<file path="config.mk">
export PLATFORM = ihp-sg13g2
export DESIGN_NAME = cyclic_queue_sequencer
export DESIGN_NICKNAME = d
export VERILOG_FILES = /design/src/rtl/cyclic_queue_sequencer.sv
export SDC_FILE = /design/constraint.sdc
export NUM_CORES = 1
export LEC_CHECK = 0
export ABC_CLOCK_PERIOD_IN_PS = 3000
export BUFFER_PORTS_ARGS = -buffer_cell sg13g2_buf_4
export CAP_MARGIN = 10
export CORE_ASPECT_RATIO = 0.6
export CORE_UTILIZATION = 35
export DETAILED_ROUTE_END_ITERATION = 6
export PLACE_DENSITY = 0.62
export SKIP_LAST_GASP = 1
export SYNTH_ARGS = -nofsm -noshare
export SYNTH_HDL_FRONTEND = slang
export SYNTH_SLANG_ARGS = --single-unit
</file>
<file path="constraint.sdc">
create_clock -name clk -period 3 [get_ports clk]
set_input_delay 0.15 -clock clk [delete_from_list [all_inputs] [get_ports clk]]
set_output_delay 0.15 -clock clk [all_outputs]
set_load 0.05 [all_outputs]
</file>
<file path="src/rtl/cyclic_queue_sequencer.sv">
// rtl/cyclic_queue_sequencer.sv - loads one block into a CyclicQueue and replays it cfg_passes times
// Optional CYCQ_SEQ_PERF_EN adds the stall_cnt output-backpressure counter.
module cyclic_queue_sequencer #(
  parameter int DATA_W = 32,
  parameter int QDEPTH = 64,
  parameter int LEN_W  = 7,
  parameter int PASS_W = 8
) (
`ifdef CYCQ_SEQ_PERF_EN
  output logic [15:0]       stall_cnt,
`endif
  input  logic              clk,
  input  logic              rst,
  input  logic              start,
  input  logic [LEN_W-1:0]  cfg_len,
  input  logic [PASS_W-1:0] cfg_passes,
  input  logic              in_valid,
  input  logic [DATA_W-1:0] in_data,
  output logic              in_ready,
  output logic              out_valid,
  output logic [DATA_W-1:0] out_data,
  output logic              out_last,
  input  logic              out_ready,
  output logic              busy,
  output logic              done,
  output logic              err,
  output logic              q_rst_n,
  output logic              q_en,
  output logic              q_mode,
  output logic [DATA_W-1:0] q_data_in,
  input  logic [DATA_W-1:0] q_data_out
);

  localparam logic [LEN_W:0]    DEPTH_C  = (LEN_W+1)'(QDEPTH);
  localparam logic [LEN_W:0]    LEN_ONE  = {{LEN_W{1'b0}}, 1'b1};
  localparam logic [PASS_W-1:0] PASS_ONE = {{(PASS_W-1){1'b0}}, 1'b1};

  typedef enum logic [2:0] {S_IDLE, S_CLR, S_LOAD, S_STREAM, S_FLUSH} state_t;
  state_t state, state_nx;

  logic [LEN_W:0]              len_q, wr_cnt, rd_idx;
  logic [PASS_W-1:0]           passes_q, pass_cnt;
  logic [1:0][DATA_W-1:0]      fifo_data;
  logic [1:0]                  fifo_last;
  logic                        head, tail;
  logic [1:0]                  fifo_cnt;
  logic                        pend, pend_last;
  logic                        err_q, done_q;
  logic                        cfg_bad, wr_fire, pop, real_slot, room;
  logic                        rd_fire, real_fire, last_rd, flush_ok;

  assign cfg_bad   = (cfg_len == '0) || ({1'b0, cfg_len} > DEPTH_C) || (cfg_passes == '0);
  assign in_ready  = (state == S_LOAD);
  assign wr_fire   = in_ready && in_valid;
  assign out_valid = (fifo_cnt != 2'd0);
  assign pop       = out_valid && out_ready;
  assign out_data  = out_valid ? fifo_data[head] : '0;
  assign out_last  = out_valid && fifo_last[head];

  // Occupancy is counted after this cycle's pop so an unstalled stream sustains one word per cycle.
  assign real_slot = (rd_idx < len_q);
  assign room      = (({1'b0, fifo_cnt} + {2'b0, pend}) - {2'b0, pop}) < 3'd2;
  assign rd_fire   = (state == S_STREAM) && (!real_slot || room);
  assign real_fire = rd_fire && real_slot;
  assign last_rd   = (rd_idx == DEPTH_C - LEN_ONE) && (pass_cnt == passes_q - PASS_ONE);
  assign flush_ok  = (state == S_FLUSH) && (fifo_cnt == 2'd0) && !pend;

  assign q_en      = wr_fire || rd_fire;
  assign q_mode    = wr_fire;
  assign q_data_in = in_ready ? in_data : '0;
  assign q_rst_n   = rst && (state != S_CLR);
  assign busy      = (state != S_IDLE);
  assign done      = done_q;
  assign err       = err_q;

  always_comb begin
    state_nx = state;
    case (state)
      S_IDLE:   if (start && !cfg_bad) state_nx = S_CLR;
      S_CLR:    state_nx = S_LOAD;
      S_LOAD:   if (wr_fire && (wr_cnt == len_q - LEN_ONE)) state_nx = S_STREAM;
      S_STREAM: if (rd_fire && last_rd) state_nx = S_FLUSH;
      S_FLUSH:  if (flush_ok) state_nx = S_IDLE;
      default:  state_nx = S_IDLE;
    endcase
  end

  always_ff @(posedge clk or negedge rst) begin
    if (!rst) begin
      state     <= S_IDLE;
      len_q     <= '0;
      passes_q  <= '0;
      wr_cnt    <= '0;
      rd_idx    <= '0;
      pass_cnt  <= '0;
      fifo_data <= '0;
      fifo_last <= '0;
      head      <= 1'b0;
      tail      <= 1'b0;
      fifo_cnt  <= 2'd0;
      pend      <= 1'b0;
      pend_last <= 1'b0;
      err_q     <= 1'b0;
      done_q    <= 1'b0;
    end else begin
      state  <= state_nx;
      err_q  <= (state == S_IDLE) && start && cfg_bad;
      done_q <= flush_ok;
      if ((state == S_IDLE) && start && !cfg_bad) begin
        len_q    <= {1'b0, cfg_len};
        passes_q <= cfg_passes;
      end
      if (state == S_CLR) begin
        wr_cnt   <= '0;
        rd_idx   <= '0;
        pass_cnt <= '0;
      end
      if (wr_fire) wr_cnt <= wr_cnt + LEN_ONE;
      // Reads always walk the whole queue so the read pointer is back at 0 for the next pass.
      if (rd_fire) begin
        if (rd_idx == DEPTH_C - LEN_ONE) begin
          rd_idx   <= '0;
          pass_cnt <= pass_cnt + PASS_ONE;
        end else begin
          rd_idx <= rd_idx + LEN_ONE;
        end
      end
      pend      <= real_fire;
      pend_last <= real_fire && (rd_idx == len_q - LEN_ONE) && (pass_cnt == passes_q - PASS_ONE);
      if (pend) begin
        fifo_data[tail] <= q_data_out;
        fifo_last[tail] <= pend_last;
        tail            <= ~tail;
      end
      if (pop) head <= ~head;
      fifo_cnt <= (fifo_cnt + {1'b0, pend}) - {1'b0, pop};
    end
  end

`ifdef CYCQ_SEQ_PERF_EN
  always_ff @(posedge clk or negedge rst) begin
    if (!rst) begin
      stall_cnt <= 16'd0;
    end else if (state == S_CLR) begin
      stall_cnt <= 16'd0;
    end else if (busy && out_valid && !out_ready && (stall_cnt != 16'hFFFF)) begin
      stall_cnt <= stall_cnt + 16'd1;
    end
  end
`endif

endmodule
</file>
# [After elaboration in Yosys (flattened, before gate mapping)]
# Cells that the tools add are included.
# Widths: inputs -> output; s select.
[totals] reg_bits=116 inputBits=84 output_inout_bits=73 wordCells=104
[op_classes] add_sub_neg=9 n_lt_le_gt_ge=6 eq_ne=13 muxes=24 bitwise=2 reduce_logical=34
[op_table] cell="$mux 32" count=5
[op_table] cell="$bwmux 64" count=1
[op_table] cell="$mux 8" count=7
[op_table] cell="$demux 32 s1" count=1
[op_table] cell="$add 8x1->8 const B" count=3
[op_table] cell="$eq 8x8->1" count=3
[op_table] cell="$logic_and 1x1->1" count=18
[op_table] cell="$pmux 3 s5" count=1
[op_table] cell="$mux 3" count=4
[op_table] cell="$eq 8x6->1 const B" count=1
[op_table] cell="$logic_not 8->1" count=1
[op_table] cell="$lt 8x7->1" count=1
[op_table] cell="$sub 7x1->8 const B" count=1
[op_table] cell="$sub 8x1->8 const B" count=1
[op_table] cell="$gt 7x7->1 const B" count=1
[op_table] cell="$logic_not 7->1" count=1
[op_table] cell="$eq 3x2->1 const B" count=2
[op_table] cell="$reduce_bool 2->1" count=3
[op_table] cell="$logic_or 1x1->1" count=4
[op_table] cell="$lt 1x2->1 const B" count=2
[op_table] cell="$ne 2x1->1 const B" count=2
[op_table] cell="$ne 2x2->1 const B" count=2
[op_table] cell="$reduce_and 4->1" count=1
[op_table] cell="$add 2x1->3" count=1
[op_table] cell="16 further kinds" count=21

# [Longest topological paths before layout]
# Gate-level depths: netlist of the first run.
[depth] word_depth=9 mapped_depth=11 mapped_depth_nobuf=7

# [Least setup slack after synthesis of the first run]
# No wires, ideal clock.
[synth_path] path_kind="reg-to-reg" startpoint="register state[1]" endpoint="register wr_cnt[7]" setup_time_ps=122 arrival_ps=1340 required_time_ps=2878 path_slack_ps=1538 stages_incl_launch_ff=12 path_buffers=4 period_less_slack_ps=1462 path_cell_list="dfrbpq_1 > buf_8 > nor2b_2 > and2_1 > buf_8 > and2_1 > buf_8 > and3_2 > buf_8 > nand4_1 > nor2_2 > mux2_1"
[synth_between] elab_chain_len=3 word_cells_on_any_way=5 cone_classes="eq/ne (2); mux (1); reduce/logical (2)"
[synth_rtl] item="from (decl)" line_no="39" rtl="state_t state, state_nx;"
[synth_rtl] item="from (signal assigned)" line_no="106" rtl="state <= state_nx;"
[synth_rtl] item="$eq 3x2->1 *" line_no="53" rtl="assign in_ready = (state == S_LOAD);"
[synth_rtl] item="$logic_and 1x1->1 *" line_no="54" rtl="assign wr_fire = in_ready && in_valid;"
[synth_rtl] item="net q_mode" line_no="29" rtl="output logic q_mode,"
[synth_rtl] item="$mux 8 / $reduce_bool 2->1 (equally long branches)"
[synth_rtl] item="to (signal assigned)" line_no="118" rtl="if (wr_fire) wr_cnt <= wr_cnt + LEN_ONE;"
[synth_rtl] item="to (decl)" line_no="41" rtl="logic [LEN_W:0] len_q, wr_cnt, rd_idx;"
# The timed path passes the listed nets; every way through them passes the cells marked *.
# A chain may end at the register's enable or synchronous reset.

# [Final worst setup path of the first run]
[layout_path] startpoint="register state[2]" endpoint="output port q_data_in[16]"
[layout_between] elab_chain_len=2
[layout_rtl] item="$eq 3x2->1" line_no="53"
[layout_rtl] item="$mux 32" line_no="70" rtl="assign q_data_in = in_ready ? in_data : '0;"
[layout_rtl] item="to (decl)" line_no="30" rtl="output logic [DATA_W-1:0] q_data_in,"
# Every way passes these cells.

==> summary.txt, run 1 <==
Run status
  – Status: finished with violations
  – Violated checks: max-fanout violations

Timing
  – Final min period: 1841 ps
  – Fin Setup TNS: 0 ps
  – RSZ-0062 raised after global routing: no
  – Slew HR: 73.05%
  – Period Utilization, post-route: 61.37%
  – Worst Max-Slew Pin Slew: 675.8 ps
  – Max-fanout violation count: 1
  – Final worst clock skew: 8.267 ps
  – Slew Limit Fails: 0
  – Final worst slack: 1159 ps
  – Setup violators final: 0
  – Fmax: 543.1 MHz
  – Final hold viol count: 0

Power
  – Register share of total power: 45.5%
  – Worst VDD drop: 11460 µV
  – Net Sw Frac: 17.77%
  – Internal: 3.971 mW
  – Comb pwr share: 8.7%
  – Switching power: 858.2 µW
  – Pwr/cell area: 301.6 nW/µm²
  – Leak pwr: 1132 nW
  – Clk pwr share: 45.8%

Routing
  – Initial DRC Count: 286
  – Via count: 5225
  – WL/cell: 27.55 µm
  – DRC: 0
  – Final WL: 25400 µm
  – Vias per std cell: 5.667
  – Final ANT Viol Nets: 0
  – TritonRoute pass-1 iters: 4

Synthesis
  – Top cell type's share of synthesized area: 49.24%
  – Synthesis-stage register bit count: 116
  – Cell variety after synth: 33
  – Post-Syn Instances: 657
  – YS warnings: 1
  – Synthesized Nets: 741
  – Post-synth top flop: dfrbpq_1
  – Register area share after synthesis: 49.24%
  – Mapped Area: 11540 µm²
  – Cell taking the most area after synthesis: dfrbpq_1
  – Post-Syn Area per Cell: 17.57 µm²
  – Area contributors post-synth: dfrbpq_1, mux2_1, nand2b_1, a21oi_1, and2_1

Clocking
  – CTS Buf Count: 49
  – Worst-path clk slew: 20 ps
  – Maximum clock path buffer count: 3
  – Post-CTS Setup Bufs: 0
  – Post-cts resize count: 0
  – H-tree levels: 5
  – Worst skew pair latency: 360 ps
  – CTS root buffer: buf_8
  – CTS Sinks: 116
  – CTS tree: built
  – CTS hold repair buffers: 48

Critical path
  – End of the worst register-to-register path: pass_cnt[2]
  – Crit-path max FO: 8
  – WP data required: 2850 ps
  – Crit end category: output port
  – Worst Setup EP: q_data_in[16]
  – Startpoint Class: register
  – Reg2reg start: len_q[0]
  – Critical path type: reg -> out
  – Worst R2R Setup Slack: 1280 ps
  – Crit path from: state[2]
  – R2R cell count: 8
  – Arr. time, crit path: 1690 ps

Floorplan
  – # rows: 36
  – Die area: 47330 µm²
  – DIE HEIGHT: 175.7 µm
  – Tapcell Cnt: 0
  – Core footprint: 31810 µm²
  – Starting density of the core: 36.28%
  – Die Width: 269.4 µm
  – I/O pins: 157

Final layout
  – Non-Filler Instances: 922
  – Sequential cell area: 5683 µm²
  – N_diodes: 0
  – Commonest cells after routing, fill and taps aside: buf_4, dfrbpq_1, mux2_1
  – FILL cells: 1763
  – Final Util: 50.35%
  – Area added between synthesis and finish: 38.78%
  – Multi-input logic area: 5198 µm²
  – Layout cell share with drive strength beyond 1: 23.64%
  – Final layout net count: 996
  – Commonest non-fill, non-tap cell in the layout: buf_4

Run
  – Max_cap viols: 0

GRT
  – Total global-route track usage: 7.269%
  – Largest net degree at the start of global routing: 17
  – Initial antenna violation count: 0
  – Vias in the first global route: 5880
  – GRT overflow: 0
  – First-pass GRT wire length: 39920 µm

Place
  – Pre-CTS WS: 1322 ps
  – IO buf count: 156
  – Inst Count DP: 813
  – Final GP Congestion: 0.6270
  – Dpl hpwl: 19600 µm

Hold path
  – Worst min path class: in -> reg
  – HP Start: start
state kept, by name, indices dropped and copies added (netlist names):
register and count:
wr_cnt 8, fifo_last 2, state 3, tail 1, passes_q 8, err 1, head 1, fifo_data 64
len_q 7, pass_cnt 8, pend 1, rd_idx 8, fifo_cnt 2, pend_last 1, done 1
power groups by stage:
stage               logic [mW]  registers [mW]  clock network (mW)
detailed placement       0.379            2.21                   0
CTS                      0.422            2.20                2.24
global placement         0.377            2.21                   0
finish                   0.419            2.20                2.21
floorplan                0.232            2.20                   0
global route             0.460            2.20                2.33
layout make-up:
type | count | area share, %
Inverter | 18 | 0.6117
Clock inverter | 12 | 0.4078
Timing Repair Buffer | 261 | 21.66
Sequential cell | 116 | 35.48
Multi-Input combinational cell | 466 | 32.45
Clock buffer | 49 | 9.391
kinds of logic (layout without fill, tap and decap cells):
kind of cell / Yosys count / in the layout / synth area share [%]
compound gates: 102 / 102 / 8.472
xor+xnor: 21 / 21 / 2.641
buf+inv: 75 / 340 / 5.722
flops: 116 / 116 / 49.24
mux: 90 / 90 / 14.15
simple gates: 253 / 253 / 19.78
Yosys cell counts, drive strengths merged, types with 13 or more instances:
cell type and instances:
dfrbpq 116, mux2 90, buf 57, nand2b 57, nand2 54, a21oi 53
and2 44, o21ai 34, nor2 28, inv 18, nand3 18, xnor2 13
worst max-delay path: stages (launching register included):
cell and delay [ps]:
dfrbpq_1 180, buf_1 140, nor2b_2 80, and2_1 150, buf_1 170, buf_1 180
buf_1 180, and2_1 130, buf_4 120
metal layers:
layer | up-vias | routed length, µm | global-route usage, %
Metal5 | - | 0 | 0
Metal1 | 2835 | - | -
Metal4 | 0 | 211 | 0.1378
Metal2 | 2346 | 11680 | 14.96
Metal3 | 44 | 13510 | 13.99
how the worst min path moves through the flow:
stage	slack (ps)	endpoint	cells after the start
finish	40	err	4
global route	30	fifo_cnt[0]	3
CTS	10	err	4
detailed placement	280	tail	1
global placement	280	tail	1
floorplan	250	done	0
through the flow:
stage	total power, mW	hold slack, ps	area [µm²]
global placement	2.588	276.7	13660
CTS	4.859	13.56	16020
floorplan	2.428	247.0	11540
finish	4.830	39.28	16020
detailed placement	2.590	279.8	13660
global route	4.997	33.55	16020
(Power assumes the default switching activity.)
==> run 2, diff against run 1 <==
- ABC_AREA: default -> 1
- ABC_CLOCK_PERIOD_IN_PS: 3000 -> 1770
- clock period: 3 -> 1.77 ns (I/O delays scaled with it)
==> run 2 against run 1 <==
The run still ends with max-fanout violations unresolved. Cell count increased by 20%. Die area is 1.0% lower. Area after synthesis decreased by 1.2%. Non-clock buffer count up 25. Hold slack better by 45 ps. Via count is 13% higher. Wire length grew 1.8%. Sequential power grew 140%. Critical path type unchanged. Highest routed layer unchanged.
==> summary.txt, run 2 <==
Run status
  – Status: finished with violations
  – Violated checks: max-fanout violations

Timing
  – Final worst slack: 153.5 ps
  – Slew HR: 88.90%
  – Max-fanout violation count: 1
  – Slew Limit Fails: 0
  – Worst Max-Slew Pin Slew: 278.3 ps
  – Hold Slack: 84.68 ps
  – Setup violators final: 0
  – Final worst clock skew: 4.351 ps
  – RSZ-0062 raised after global routing: no
  – Final hold viol count: 0
  – Period Utilization, post-route: 91.33%
  – Final min period: 1616 ps
  – Fmax: 618.6 MHz
  – Fin Setup TNS: 0 ps

Synthesis
  – YS warnings: 1
  – Cell taking the most area after synthesis: dfrbpq_1
  – Synth cell count leaders: nand2_1, o21ai_1, inv_1, dfrbpq_1, a21oi_1
  – Post-synth top flop: dfrbpq_1
  – Area contributors post-synth: dfrbpq_1, o21ai_1, nand2_1, inv_1, a21oi_1
  – Most frequent cell after synthesis: nand2_1
  – Mapped Area: 11400 µm²
  – Post-Syn Area per Cell: 14.25 µm²
  – Cell variety after synth: 30
  – Post-Syn Instances: 800
  – Top cell type's share of synthesized area: 49.83%
  – Synthesis-stage register bit count: 116
  – Register area share after synthesis: 49.83%
  – Synthesized Nets: 884

GRT
  – GRT overflow: 0
  – Largest net degree at the start of global routing: 17
  – First-pass GRT wire length: 41070 µm
  – Initial antenna violation count: 0
  – Total global-route track usage: 7.373%
  – Vias in the first global route: 6465

Critical path
  – Crit end category: output port
  – Worst R2R Setup Slack: 290 ps
  – R2R cell count: 11
  – Most frequent CP cell: nand2_1
  – Critical path cell sequence: inv_1 -> nor2_1 -> nand2_1 -> nand2_1 -> nand2_1 -> nand2_1 -> nand2_1 -> nand2_1 -> nand3_1 -> nand2_2 -> nand2_1 -> buf_4
  – CP delay by family, top: simple AND/OR/NAND/NOR gates
  – Arr. time, crit path: 1530 ps
  – End of the worst register-to-register path: state[1]
  – Critical Path Slowest Stage Cell: dfrbpq_1
  – Buf+Inv Stages, Crit Path: 2
  – WP data required: 1680 ps
  – Startpoint Class: register
  – CP Depth: 12
  – Reg2reg start: passes_q[1]
  – CP max stage delay: 250 ps
  – Crit path from: len_q[0]
  – Critical path type: reg -> out
  – Crit-path max FO: 6
  – Worst Setup EP: q_en

Final layout
  – Layout cell share with drive strength beyond 1: 21.71%
  – Max FFs per register: 64
  – Final Util: 51.57%
  – Area added between synthesis and finish: 42.96%
  – Commonest cells after routing, fill and taps aside: buf_4, nand2_1, inv_1
  – Final Cell Area: 16300 µm²
  – FILL cells: 1811
  – Final layout net count: 1184
  – Register with the most flip-flops: fifo_data
  – Non-Filler Instances: 1110
  – Commonest non-fill, non-tap cell in the layout: buf_4
  – N_diodes: 0

Routing
  – Final WL: 25850 µm
  – Initial DRC Count: 189
  – Wire length on Metal2: 12300 µm
  – DRC: 0
  – Metal4 wire length: 202 µm
  – Vias per std cell: 5.327
  – Final ANT Viol Nets: 0
  – TritonRoute pass-1 iters: 4
  – WL/cell: 23.29 µm
  – Via count: 5913
  – Wire length on Metal3: 13350 µm

Power
  – Internal: 9.528 mW
  – Clk pwr share: 26.2%
  – Leak pwr: 1090 nW
  – Worst VDD drop: 13540 µV
  – Pwr/cell area: 877.8 nW/µm²
  – Comb pwr share: 36.4%
  – Total design power: 14.31 mW
  – Net Sw Frac: 33.41%
  – Register share of total power: 37.4%
  – Switching power: 4.782 mW

Floorplan
  – # rows: 36
  – Core footprint: 31610 µm²
  – I/O pins: 157
  – DIE HEIGHT: 174.8 µm
  – Starting density of the core: 36.07%
  – Die area: 46860 µm²
  – Die Width: 268.0 µm
  – Tapcell Cnt: 0

Clocking
  – CTS root buffer: buf_8
  – CTS tree: built
  – Worst-path clk slew: 20 ps
  – H-tree levels: 5
  – CTS Sinks: 116
  – Worst skew pair latency: 360 ps
  – CTS Buf Count: 49
  – Maximum clock path buffer count: 3

Place
  – Pre-CTS WS: 226.3 ps
  – Placed cell area: 13870 µm²
  – Inst Count DP: 994
  – Dpl hpwl: 20120 µm
  – Final GP Congestion: 0.6200
  – IO buf count: 156

Run
  – Max_cap viols: 0

Hold path
  – Worst min path class: in -> reg
[run 2: how the worst min path moves through the flow]
stage / startpoint / endpoint / slack [ps] / depth (start not counted)
after global placement: cfg_passes[3] / passes_q[3] / 270 / 3
after CTS: in_valid / wr_cnt[1] / 70 / 5
final: in_valid / wr_cnt[1] / 80 / 5
after floorplan: rst / done / 190 / 0
after detailed placement: cfg_passes[3] / passes_q[3] / 270 / 3
after global routing: in_valid / wr_cnt[2] / 100 / 5
[run 2: final cells by class]
| type | count | area (µm²) | area share, % |
|---|---|---|---|
| Sequential cell | 116 | 5683 | 34.86 |
| Timing Repair Buffer | 286 | 3692 | 22.65 |
| Clock inverter | 12 | 65.32 | 0.4007 |
| Clock buffer | 49 | 1504 | 9.226 |
| Multi-Input combinational cell | 525 | 4681 | 28.71 |
| Inverter | 122 | 676.8 | 4.151 |
[run 2: kinds of logic (layout without fill, tap and decap cells)]
group,after synthesis,in the layout,share of synthesized area (%)
compound gates,188,188,15.08
xor+xnor,27,27,3.437
buf+inv,159,469,9.117
flops,116,116,49.83
mux,2,2,0.3182
simple gates,308,308,22.21
[run 2: power groups by stage]
stage	sequential, mW	clock [mW]	combinational [mW]
after floorplan	5.25	0	3.44
after global placement	5.36	0	5.10
after detailed placement	5.37	0	5.15
after CTS	5.35	3.81	5.24
after global routing	5.43	3.96	5.67
final	5.35	3.76	5.21
[run 2: tightest hold or removal path: stages]
cell	delay [ps]
buf_4	60
nand2_1	60
inv_1	100
nand3_1	60
o21ai_1	40
[run 2: timing repair]
item,4_1_cts,5_1_grt
hold endpoints to repair,84,0
resized for setup,0,3
setup endpoints to repair,0,23
hold buffers,50,0
setup buffers,0,5
[run 2: layer usage]
metal / share of wire (%) / global-route usage [%] / vias to the layer above
Metal5: 0 / 0 / -
Metal4: 0.78 / 0 / 0
Metal3: 52 / 13.94 / 38
Metal2: 48 / 15.65 / 2626
Metal1: - / - / 3249
